File: config.mk
export PLATFORM = ihp-sg13g2
export DESIGN_NAME = left_shift_sequencer
export DESIGN_NICKNAME = d
export VERILOG_FILES = /design/src/rtl/left_shift_sequencer.sv
export SDC_FILE = /design/constraint.sdc
export NUM_CORES = 1
export LEC_CHECK = 0
export BUFFER_PORTS_ARGS = -buffer_cell sg13g2_buf_2
export CORE_UTILIZATION = 49
export CTS_CLUSTER_DIAMETER = 40
export CTS_CLUSTER_SIZE = 4
export DETAILED_ROUTE_END_ITERATION = 8
export PLACE_DENSITY = 0.76
export SLEW_MARGIN = 25
export SYNTH_ARGS = -nofsm -noshare
export SYNTH_HDL_FRONTEND = slang
export SYNTH_SLANG_ARGS = --single-unit
File: constraint.sdc
create_clock -name clk -period 1.15 [get_ports clk]
set_input_delay 0.115 -clock clk [delete_from_list [all_inputs] [get_ports clk]]
set_output_delay 0.115 -clock clk [all_outputs]
set_load 0.02 [all_outputs]
File: src/rtl/left_shift_sequencer.sv
// Iterative left shifter / rotator: one bit position per clock, start/ready handshake,
// one-cycle done pulse with sticky overflow and last-bit-out reporting.
module left_shift_sequencer #(
  parameter int WIDTH   = 16,
  parameter int SHAMT_W = 5
) (
  input  logic               clk,
  input  logic               reset_n,
  input  logic               start,
  input  logic               mode,
  input  logic [WIDTH-1:0]   in,
  input  logic [SHAMT_W-1:0] amt,
  output logic               ready,
  output logic               done,
  output logic [WIDTH-1:0]   out,
  output logic               overflow,
  output logic               carry_out
);

  typedef enum logic [1:0] {IDLE, SHIFT, DONE} state_t;

  state_t             r_state;
  state_t             w_stateNext;
  logic [WIDTH-1:0]   r_work;
  logic [SHAMT_W-1:0] r_cnt;
  logic               r_mode;
  logic               r_ovf;
  logic [WIDTH-1:0]   r_out;
  logic               r_overflow;
  logic               r_carry;

  logic               w_fill;
  logic               w_msb;
  logic [WIDTH-1:0]   w_workNext;
  logic               w_ovfNext;
  logic               w_lastShift;

  assign w_msb       = r_work[WIDTH-1];
  assign w_fill      = r_mode & w_msb;
  assign w_workNext  = {r_work[WIDTH-2:0], w_fill};
  assign w_ovfNext   = r_ovf | (w_msb & ~r_mode);
  assign w_lastShift = (r_cnt == SHAMT_W'(1));

  always_ff @(posedge clk or negedge reset_n) begin
    if (!reset_n) r_state <= IDLE;
    else          r_state <= w_stateNext;
  end

  always_comb begin
    w_stateNext = r_state;
    case (r_state)
      IDLE:    if (start) w_stateNext = (amt == '0) ? DONE : SHIFT;
      SHIFT:   if (w_lastShift) w_stateNext = DONE;
      DONE:    w_stateNext = IDLE;
      default: w_stateNext = IDLE;
    endcase
  end

  // The carry accumulator is not kept separately: the last bit out is simply the MSB
  // leaving on the final shift, so it is captured straight into r_carry.
  always_ff @(posedge clk or negedge reset_n) begin
    if (!reset_n) begin
      r_work     <= '0;
      r_cnt      <= '0;
      r_mode     <= 1'b0;
      r_ovf      <= 1'b0;
      r_out      <= '0;
      r_overflow <= 1'b0;
      r_carry    <= 1'b0;
    end else begin
      case (r_state)
        IDLE: begin
          if (start) begin
            r_work <= in;
            r_cnt  <= amt;
            r_mode <= mode;
            r_ovf  <= 1'b0;
            if (amt == '0) begin
              r_out      <= in;
              r_overflow <= 1'b0;
              r_carry    <= 1'b0;
            end
          end
        end
        SHIFT: begin
          r_work <= w_workNext;
          r_ovf  <= w_ovfNext;
          r_cnt  <= r_cnt - SHAMT_W'(1);
          if (w_lastShift) begin
            r_out      <= w_workNext;
            r_overflow <= w_ovfNext;
            r_carry    <= w_msb;
          end
        end
        default: ;
      endcase
    end
  end

  assign ready     = (r_state == IDLE);
  assign done      = (r_state == DONE);
  assign out       = r_out;
  assign overflow  = r_overflow;
  assign carry_out = r_carry;

endmodule

# --- Word-level counts from Yosys, hierarchy flattened ---
# Cells that the tools add are included.
word_totals:
  reg_bits: 43
  inputBits: 25
  out_inout_bits: 20
  elab_cells: 46
op_classes:
  n_addsub: 1
  n_eq_ne: 6
  muxes: 20
  n_bitwise: 4
  n_reduce_logical: 7
op_table:
  columns: ["operator", "n"]
  rows:
  - ["$mux W16", 4]
  - ["$pmux W16 S2", 2]
  - ["$pmux W5 S2", 1]
  - ["$mux W2", 3]
  - ["$pmux W1 S2", 3]
  - ["$reduce_and A2 Y1", 3]
  - ["$eq A5 B1 Y1 const B", 1]
  - ["$logic_not A5 Y1", 1]
  - ["$mux W1", 5]
  - ["$mux W5", 1]
  - ["$sub A5 B1 Y5 const B", 1]
  - ["$ne A2 B2 Y1 const B", 2]
  - ["$pmux W2 S2", 1]
  - ["$reduce_and A4 Y1", 1]
  - ["$and A1 B1 Y1", 2]
  - ["$eq A2 B1 Y1 const B", 1]
  - ["$eq A2 B2 Y1 const B", 1]
  - ["$logic_not A2 Y1", 1]
  - ["$ne A2 B1 Y1 const B", 1]
  - ["$reduce_bool A2 Y1", 1]
  - ["$not A1 Y1", 1]
  - ["$or A1 B1 Y1", 1]

# --- Depth between registers and ports, before layout ---
# Gate-level depths: netlist (run 1).
logic_depth:
  depth_word: 5
  mapped_depth: 7
  mapped_depth_nobuf: 4

# --- Worst setup path after synthesis (run 1) ---
# OpenSTA, ideal clock, no wires.
synth_timing:
  kind: "reg2reg"
  from: "register r_cnt[1]"
  to: "register r_out[13] (netlist: out[13])"
  setup_time_ns: 0.122
  t_arrival_ns: 0.921
  t_required_ns: 1.028
  path_slack_ns: 0.107
  path_stages_with_launch: 7
  path_buffers: 2
  period_less_slack_ns: 1.043
  path_cell_list: "dfrbpq_1 > nor4_2 > nand3_1 > a21oi_2 > buf_8 > buf_16 > mux2_1"
synth_via:
  elab_chain_len: 3
synth_lines:
  columns: ["item", "line_no", "text"]
  rows:
  - ["start: declaration", "25", "logic [SHAMT_W-1:0] r_cnt;"]
  - ["start signal: assignment", "75", "r_cnt <= amt;"]
  - ["start signal: assignment", "88", "r_cnt <= r_cnt - SHAMT_W'(1);"]
  - ["$eq A5 B1 Y1", "42", "assign w_lastShift = (r_cnt == SHAMT_W'(1));"]
  - ["$ne A2 B2 Y1 (no line)", null, null]
  - ["$reduce_and A4 Y1 (no line)", null, null]
  - ["end signal: assignment", "79", "r_out <= in;"]
  - ["end signal: assignment", "90", "r_out <= w_workNext;"]
  - ["end: declaration", "28", "logic [WIDTH-1:0] r_out;"]
# Every way passes these cells.
# A chain may end at the register's enable or synchronous reset.

# --- Worst setup path in the final report (run 1) ---
layout_timing:
  from: "register r_cnt[2]"
  to: "register r_out[13] (netlist: out[13])"
# Same word-level chain as after synthesis.

==> results of run 1 <==
-- power by group --
| group | total, mW | switching (mW) | internal [mW] |
|---|---|---|---|
| Clock | 0.621 | 0.321 | 0.300 |
| Combinational | 1.90 | 0.910 | 0.994 |
| Sequential | 3.28 | 0.259 | 3.02 |
| Total | 5.81 | 1.49 | 4.32 |
-- layout by cell type, fill, tap and decap left out --
cell type,synthesis,layout
nor2b_2,1,1
buf_4,0,11
mux2_1,38,38
nor2b_1,3,3
a21oi_2,1,1
nor3_1,7,7
or3_1,3,3
inv_1,7,12
nor4_1,2,2
or2_1,2,2
nand2b_1,3,3
a22oi_1,2,2
nor2_1,9,8
nor4_2,1,1
nor2_2,0,1
o21ai_1,14,14
buf_2,4,49
and3_1,2,2
dfrbpq_1,43,43
buf_1,4,23
nand2_1,11,11
a21oi_1,12,12
a221oi_1,1,1
and2_1,3,3
nand3_1,4,4
-- registers in the layout (all words and copies together) (netlist names) --
register   count
carry_out      1
out           16
overflow       1
r_cnt          5
r_mode         1
r_ovf          1
r_state        2
r_work        16
-- kinds of logic after synthesis --
| group | synth area share, % |
|---|---|
| compound gates | 7.657 |
| buf+inv | 5.235 |
| flops | 56.28 |
| mux | 18.42 |
| simple gates | 12.41 |
-- through the flow --
stage	area (um2)	setup WS (ns)	cells
2_1_floorplan	3743	0.1067	180
3_3_place_gp	4224	0.08416	243
3_5_place_dp	4224	0.08437	243
4_1_cts	4382	0.03734	257
5_1_grt	4387	0.002002	257
6_report	4387	0.07560	257
-- routing by layer --
metal | vias to the layer above | routed length (um) | part of all wire [%] | global-route usage (%)
Metal5 | - | 14 | 0.22 | 0
Metal4 | 2 | 197 | 3.1 | 0
Metal2 | 633 | 3271 | 51 | 14.54
Metal3 | 25 | 2911 | 46 | 10.33
Metal1 | 819 | - | - | -
-- worst register-to-register path: stages (launching register included) --
cell and delay (ns):
dfrbpq_1 0.21, nor4_2 0.19, nand3_1 0.13, a21oi_2 0.11, buf_4 0.15, mux2_1 0.17
-- final cells by class --
class                      count  area (um2)  share of cell area (%)
inverter                       7       38.10                  0.8685
sequential                    43        2107                   48.01
clock buffer                   9       130.6                   2.978
clock inverter                 5       27.22                  0.6203
timing repair buffer          74       640.5                   14.60
multi-input combinational    119        1444                   32.92
-- path summary, 6_finish.rpt --
kind                            startpoint         end  slack [ns]  cells past startpoint
worst max-delay path              r_cnt[2]     out[13]        0.08                      5
worst min-delay path                amt[0]    r_cnt[0]        0.07                      3
worst max register to register    r_cnt[2]     out[13]        0.08                      5
worst min register to register   r_work[0]   r_work[0]        0.28                      2
max in group asynchronous          reset_n   r_work[4]        0.73                      3
min in group asynchronous          reset_n  r_state[0]        0.12                      1
==> key figures, run 1 <==
Clocking
  • Clock Latency Late Sink: 0.23 ns
  • CTS tree: done
  • Clock buffer depth: 2
  • Num CTS Buffers: 9
  • Worst-path clk slew: 0.04 ns
  • H-tree levels: 3
  • # hold bufs at CTS: 0
  • Post-CTS resize count: 0
  • Post-CTS setup buffer count: 0
  • TritonCTS Sinks: 43
  • CTS Root Cell: buf_4

Drt
  • Drt total wl: 6394 um
  • DR vias/cell: 5.755
  • Detailed-route via count: 1479
  • TritonRoute pass-1 iters: 4
  • DR iter-0 viols: 53
  • # DRC: 0
  • Detail Route Antenna Nets: 0
  • Wire per inst: 24.88 um

Critical path
  • Slowest-stage cell, CP: dfrbpq_1
  • Critical path class: reg -> reg
  • Critical path arrival: 1.18 ns
  • Required time worst endpoint: 1.26 ns
  • Element type at the critical path end: flip-flop
  • Worst-path fanout max: 8
  • Worst setup SP type: flip-flop
  • Slowest stage delay, CP: 0.21 ns
  • CP bufs+invs: 1
  • Crit path cell chain: nor4_2 -> nand3_1 -> a21oi_2 -> buf_4 -> mux2_1
  • CP top delay family: simple AND/OR/NAND/NOR gates

Finish
  • Fraction of layout cells with a size suffix above 1: 24.90%
  • Final net count: 279
  • FILL cells: 395
  • Final Core Density: 60.72%
  • Number of inserted diodes: 0
  • Syn-to-layout area delta: 17.21%

Timing
  • Fin crit share: 93.43%
  • Fin Clk Skew: 0.004623 ns
  • Final setup violating endpoints: 0
  • Worst hold slack: 0.06829 ns
  • Slew Limit Fails: 0
  • Fin Setup TNS: 0 ns
  • Max Fclk: 930.8 MHz
  • RSZ-0062 raised after global routing: no
  • Hold Vio Cnt, Final: 0
  • Worst-Margin Slew: 0.2755 ns
  • Minimum clock period: 1.074 ns
  • Worst relative slew slack: 89.01%
  • Pins over their fanout limit: 0

Floorplanning
  • # Taps: 0
  • Io pins: 45
  • Die area: 14980 um2
  • Core ar.: 7225 um2
  • Chip height: 122.4 um
  • Die X: 122.4 um
  • Starting Density: 51.81%
  • # rows: 22

Yosys
  • Most frequent cell after synthesis: dfrbpq_1
  • Syn Nets: 205
  • Top cells by area, synth: dfrbpq_1, mux2_1, o21ai_1
  • Dominant synthesized flop cell: dfrbpq_1
  • Dominant cell type by area after synthesis: dfrbpq_1
  • #FFs+latches synth: 43
  • Yosys Warn Count: 1
  • Post-Synthesis Cells: 180
  • Top post-synthesis cells by count: dfrbpq_1, mux2_1, o21ai_1
  • Post-synthesis cell area: 3743 um2
  • Mean Syn Cell Area: 20.80 um2
  • Synth unique cells: 25
  • Post-synth top area share: 56.28%
  • Sequential area share after synthesis: 56.28%

Placed design
  • Hpwl dp: 5141 um
  • Number of port buffers: 44
  • Gpl congestion: 0.5195

Global routing
  • Initial antenna violation count: 0
  • GR Overflow Total: 0
  • Global-route wire length before repair: 10080 um
  • Vias in the first global route: 1584
  • GRT Total Usage: 6.091%
  • Pin count of the biggest net entering global routing: 9

Pwr
  • Pwr/cell area: 1324 nW/um2
  • Power Total: 5.808 mW
  • Leak: 198.6 nW
  • Worst VDD drop: 10.76 mV

Status
  • Status: complete, no violations

Worst hold path
  • Hold WC Path Type: in -> reg

Flow run
  • Max-cap violations: 0
(Power assumes the default switching activity.)
==> run 2: changes to the inputs <==
--- a/config.mk
+++ b/config.mk
@@ -11,6 +11,7 @@
 export CTS_CLUSTER_SIZE = 4
 export DETAILED_ROUTE_END_ITERATION = 8
 export PLACE_DENSITY = 0.76
+export RECOVER_POWER = 25
 export SLEW_MARGIN = 25
 export SYNTH_ARGS = -nofsm -noshare
 export SYNTH_HDL_FRONTEND = slang
==> run 2 against run 1 <==
Against the previous run: sequential share of layout area is essentially flat; critical path depth stayed put; final cell count did not move; register-to-register slack barely moved; power barely moved; critical endpoint unchanged; largest cell class unchanged.
==> key figures, run 2 (synthesis results as in run 1) <==
Status
  • Status: complete, no violations

Clocking
  • Clock buffer depth: 2
  • H-tree levels: 3
  • Num CTS Buffers: 9
  • CTS tree: done
  • Worst-path clk slew: 0.04 ns
  • TritonCTS Sinks: 43
  • Clock Latency Late Sink: 0.23 ns
  • CTS Root Cell: buf_4

Timing
  • Slew Limit Fails: 0
  • Fin crit share: 93.36%
  • Fin Clk Skew: 0.004623 ns
  • Final setup violating endpoints: 0
  • Minimum clock period: 1.074 ns
  • Pins over their fanout limit: 0
  • Worst relative slew slack: 89.00%
  • RSZ-0062 raised after global routing: no
  • Max Fclk: 931.4 MHz
  • Final WS setup: 0.07631 ns
  • Worst hold slack: 0.06829 ns
  • Fin Setup TNS: 0 ns
  • Worst-Margin Slew: 0.2758 ns
  • Hold Vio Cnt, Final: 0

Global routing
  • Initial antenna violation count: 0
  • Pin count of the biggest net entering global routing: 9
  • Global-route wire length before repair: 10080 um
  • GR Overflow Total: 0
  • Vias in the first global route: 1584
  • GRT Total Usage: 6.091%

Drt
  • DR top layer: Metal5
  • Drt total wl: 6392 um
  • # DRC: 0
  • DRT Metal2 WL: 3268 um
  • TritonRoute pass-1 iters: 4
  • Detailed-route via count: 1478
  • DR WL Metal4: 197 um
  • DR vias/cell: 5.751
  • Detail Route Antenna Nets: 0
  • DR iter-0 viols: 54
  • Wire per inst: 24.87 um
  • Metal3 routed wirelength: 2911 um

Placed design
  • Post-DP Area: 4224 um2
  • Number of port buffers: 44
  • Pre-CTS WS: 0.08437 ns
  • Dpl cells: 243
  • Gpl congestion: 0.5195
  • Hpwl dp: 5141 um

Critical path
  • Required time worst endpoint: 1.26 ns
  • Critical Path Source: r_cnt[2]
  • Worst setup SP type: flip-flop
  • Critical path arrival: 1.18 ns
  • Element type at the critical path end: flip-flop
  • Critical path class: reg -> reg
  • Reg2Reg Depth: 5
  • Worst reg2reg path endpoint: out[13]
  • R2r startpoint: r_cnt[2]
  • Setup crit end: out[13]
  • Reg2reg setup slack: 0.08 ns
  • Worst-path fanout max: 8

Floorplanning
  • # Taps: 0
  • Chip height: 122.4 um
  • Io pins: 45
  • Core ar.: 7225 um2
  • Die area: 14980 um2
  • Starting Density: 51.81%
  • # rows: 22
  • Die X: 122.4 um

Flow run
  • Max-cap violations: 0

Pwr
  • Leak: 198.5 nW
  • Power Total: 5.806 mW
  • Worst VDD drop: 10.77 mV
  • Pwr/cell area: 1325 nW/um2

Finish
  • Most common cell after layout, fill and taps aside: buf_2
  • Number of inserted diodes: 0
  • Syn-to-layout area delta: 17.11%
  • Fraction of layout cells with a size suffix above 1: 24.12%
  • Final instance area: 4384 um2
  • Final net count: 279
  • Commonest non-fill, non-tap cells in the layout: buf_2, dfrbpq_1, mux2_1
  • Layout Cells excl Fill: 257
  • Final Core Density: 60.67%

Worst hold path
  • Hold WC Path Type: in -> reg
run 2: report_power, final:
part | internal (mW) | switching (mW) | total (mW)
registers | 3.02 | 0.258 | 3.28
clock network | 0.300 | 0.321 | 0.621
logic | 0.994 | 0.911 | 1.90
total | 4.32 | 1.49 | 5.81
run 2: cell type report:
cell class | count | area, um2
clock buffers | 9 | 130.6
clock inverters | 5 | 27.22
fillers | 396 | 2841
inverters | 7 | 38.10
multi-input cells | 119 | 1444
flip-flops and latches | 43 | 2107
repair buffers | 74 | 636.9
run 2: timing repair:
item / in CTS / in global routing
gates resized for setup: 0 / 2
setup endpoints to repair: 0 / 6
setup buffers: 0 / 0
hold buffers: 0 / 0
run 2: per-layer routing:
layer | GRT usage [%] | up-vias
Metal1 | - | 819
Metal2 | 14.54 | 632
Metal3 | 10.33 | 25
Metal4 | 0 | 2
Metal5 | 0 | -
run 2: how the worst min path moves through the flow:
stage / startpoint / to / slack, ns / depth (start not counted)
3_3_place_gp: r_work[0] / r_work[0] / 0.27 / 2
6_report: amt[0] / r_cnt[0] / 0.07 / 3
5_1_grt: amt[0] / r_cnt[0] / 0.05 / 3
2_1_floorplan: reset_n / carry_out / 0.21 / 0
3_5_place_dp: r_work[6] / r_work[6] / 0.28 / 2
4_1_cts: amt[0] / r_cnt[0] / 0.06 / 3
run 2: critical path: stages, from the launching register on:
cell	delay [ns]
dfrbpq_1	0.21
nor4_2	0.19
nand3_1	0.13
a21oi_2	0.11
buf_4	0.15
mux2_1	0.17
==> run 3: changes to the inputs <==
--- a/config.mk
+++ b/config.mk
@@ -10,6 +10,7 @@
 export CTS_CLUSTER_DIAMETER = 40
 export CTS_CLUSTER_SIZE = 4
 export DETAILED_ROUTE_END_ITERATION = 8
+export HOLD_SLACK_MARGIN = 0.15
 export PLACE_DENSITY = 0.76
 export RECOVER_POWER = 25
 export SLEW_MARGIN = 25
==> run 3 against run 2 <==
Against the previous run: sequential share of layout area fell by 1.4 points; register-to-register slack barely moved; routed wire length rose by 1.1%; highest routed layer is now Metal4; die area did not move; clock skew barely moved; worst hold slack improved by 0.096 ns; clock-buffer cell count did not move; design area rose by 3.0%; critical path depth rose by 2; critical endpoint unchanged; utilization rose by 1.8 points; power barely moved.
==> key figures, run 3 (synthesis results as in run 1) <==
Status
  • Status: complete, no violations

Critical path
  • Crit path cell chain: dlygate4sd3_1 -> buf_2 -> nand2b_1 -> or3_1 -> a21oi_2 -> buf_4 -> mux2_1
  • Reg2Reg Depth: 5
  • R2r startpoint: r_cnt[2]
  • Worst reg2reg path endpoint: out[13]
  • Slowest stage delay, CP: 0.36 ns
  • CP bufs+invs: 3
  • Reg2reg setup slack: 0.07 ns
  • CP top delay family: buffers and inverters
  • Slowest-stage cell, CP: dlygate4sd3_1
  • Element type at the critical path end: flip-flop
  • Worst-path fanout max: 8
  • Setup crit end: out[13]
  • Critical Path Source: amt[0]
  • Required time worst endpoint: 1.26 ns
  • Worst setup SP type: input pin
  • Critical path arrival: 1.24 ns
  • Levels on crit path: 7
  • Critical path class: in -> reg

Floorplanning
  • Die area: 14980 um2
  • # rows: 22
  • Starting Density: 51.81%
  • Die X: 122.4 um
  • Core ar.: 7225 um2
  • Io pins: 45
  • Chip height: 122.4 um
  • # Taps: 0

Pwr
  • Power Total: 5.803 mW
  • Leak: 194.7 nW
  • Pwr/cell area: 1285 nW/um2
  • Worst VDD drop: 9.349 mV

Global routing
  • GR Overflow Total: 0
  • Pin count of the biggest net entering global routing: 9
  • Vias in the first global route: 1636
  • Initial antenna violation count: 0
  • GRT Total Usage: 6.171%
  • Global-route wire length before repair: 10260 um

Timing
  • Worst-Margin Slew: 0.2769 ns
  • Fin Clk Skew: 0.004499 ns
  • Max Fclk: 886.3 MHz
  • Fin crit share: 98.12%
  • Final setup violating endpoints: 0
  • Hold Vio Cnt, Final: 0
  • Pins over their fanout limit: 0
  • Final WS setup: 0.02168 ns
  • Worst relative slew slack: 88.96%
  • RSZ-0062 raised after global routing: yes
  • Slew Limit Fails: 0
  • Fin Setup TNS: 0 ns
  • Minimum clock period: 1.128 ns

Finish
  • Most common cell after layout, fill and taps aside: dfrbpq_1
  • Fraction of layout cells with a size suffix above 1: 20.30%
  • Syn-to-layout area delta: 20.65%
  • Layout Cells excl Fill: 266
  • Commonest non-fill, non-tap cells in the layout: dfrbpq_1, buf_2, mux2_1
  • Final net count: 288
  • Number of inserted diodes: 0

Drt
  • Detailed-route via count: 1508
  • DR vias/cell: 5.669
  • Detail Route Antenna Nets: 0
  • Wire per inst: 24.30 um
  • # DRC: 0
  • Drt total wl: 6463 um
  • TritonRoute pass-1 iters: 4
  • DR iter-0 viols: 61

Placed design
  • Pre-CTS WS: 0.08437 ns
  • Gpl congestion: 0.5195
  • Number of port buffers: 44
  • Dpl cells: 243
  • Hpwl dp: 5141 um

Clocking
  • Clock buffer depth: 2
  • Worst-path clk slew: 0.04 ns
  • CTS Root Cell: buf_4
  • Num CTS Buffers: 9
  • Post-CTS setup buffer count: 0
  • TritonCTS Sinks: 43
  • CTS tree: done
  • Clock Latency Late Sink: 0.23 ns
  • H-tree levels: 3

Worst hold path
  • Hold WC Path Type: in -> reg

Flow run
  • Max-cap violations: 0
-- run 3: cell count changes in the layout (fill, tap and decap cells not counted) --
cell,change
buf_2,-8
dlygate4sd3_1,+9
buf_1,+8
-- run 3: per-stage QoR --
stage / instance area (um2) / hold slack (ns) / util, %
finish: 4516 / 0.1647 / 62.51
global route: 4516 / 0.1590 / 62.51
CTS: 4529 / 0.1560 / 62.68
detailed placement: 4224 / 0.2756 / 58.46
global placement: 4224 / 0.2714 / 58.46
floorplan: 3743 / 0.2120 / -
-- run 3: power breakdown --
group / internal (mW) / switching (mW) / total, mW
sequential: 3.02 / 0.256 / 3.28
clock: 0.300 / 0.322 / 0.623
combinational: 0.984 / 0.918 / 1.90
total: 4.31 / 1.50 / 5.80
-- run 3: metal layers --
layer,GRT usage [%],wire length [um],part of all wire [%]
Metal5,0,0,0
Metal4,0,190,2.9
Metal3,10.49,2937,45
Metal2,14.69,3335,52
-- run 3: worst min path at each step --
stage	cells past startpoint	slack, ns	start	end
after floorplan	0	0.21	reset_n	carry_out
after CTS	3	0.16	start	r_cnt[2]
final	3	0.16	start	r_cnt[2]
after global placement	2	0.27	r_work[0]	r_work[0]
after detailed placement	2	0.28	r_work[6]	r_work[6]
after global routing	3	0.16	in[8]	out[8]
-- run 3: repair_timing --
action,CTS,global route
gates resized for setup,0,2
hold endpoints to repair,12,0
hold buffers,9,0
setup endpoints to repair,0,20
-- run 3: worst register-to-register path: cells and delay by family (launching register included) --
kind	cells	stage delay (ns)
simple gates	2	0.32
mux	1	0.17
flops	1	0.21
buf+inv	1	0.15
compound gates	1	0.11
-- run 3: area by class of cell --
| cell class | count | area [um2] |
|---|---|---|
| Timing Repair Buffer | 83 | 769.3 |
| Clock inverter | 5 | 27.22 |
| Inverter | 7 | 38.10 |
| Clock buffer | 9 | 130.6 |
| Multi-Input combinational cell | 119 | 1444 |
| Fill cell | 381 | 2709 |
| Sequential cell | 43 | 2107 |
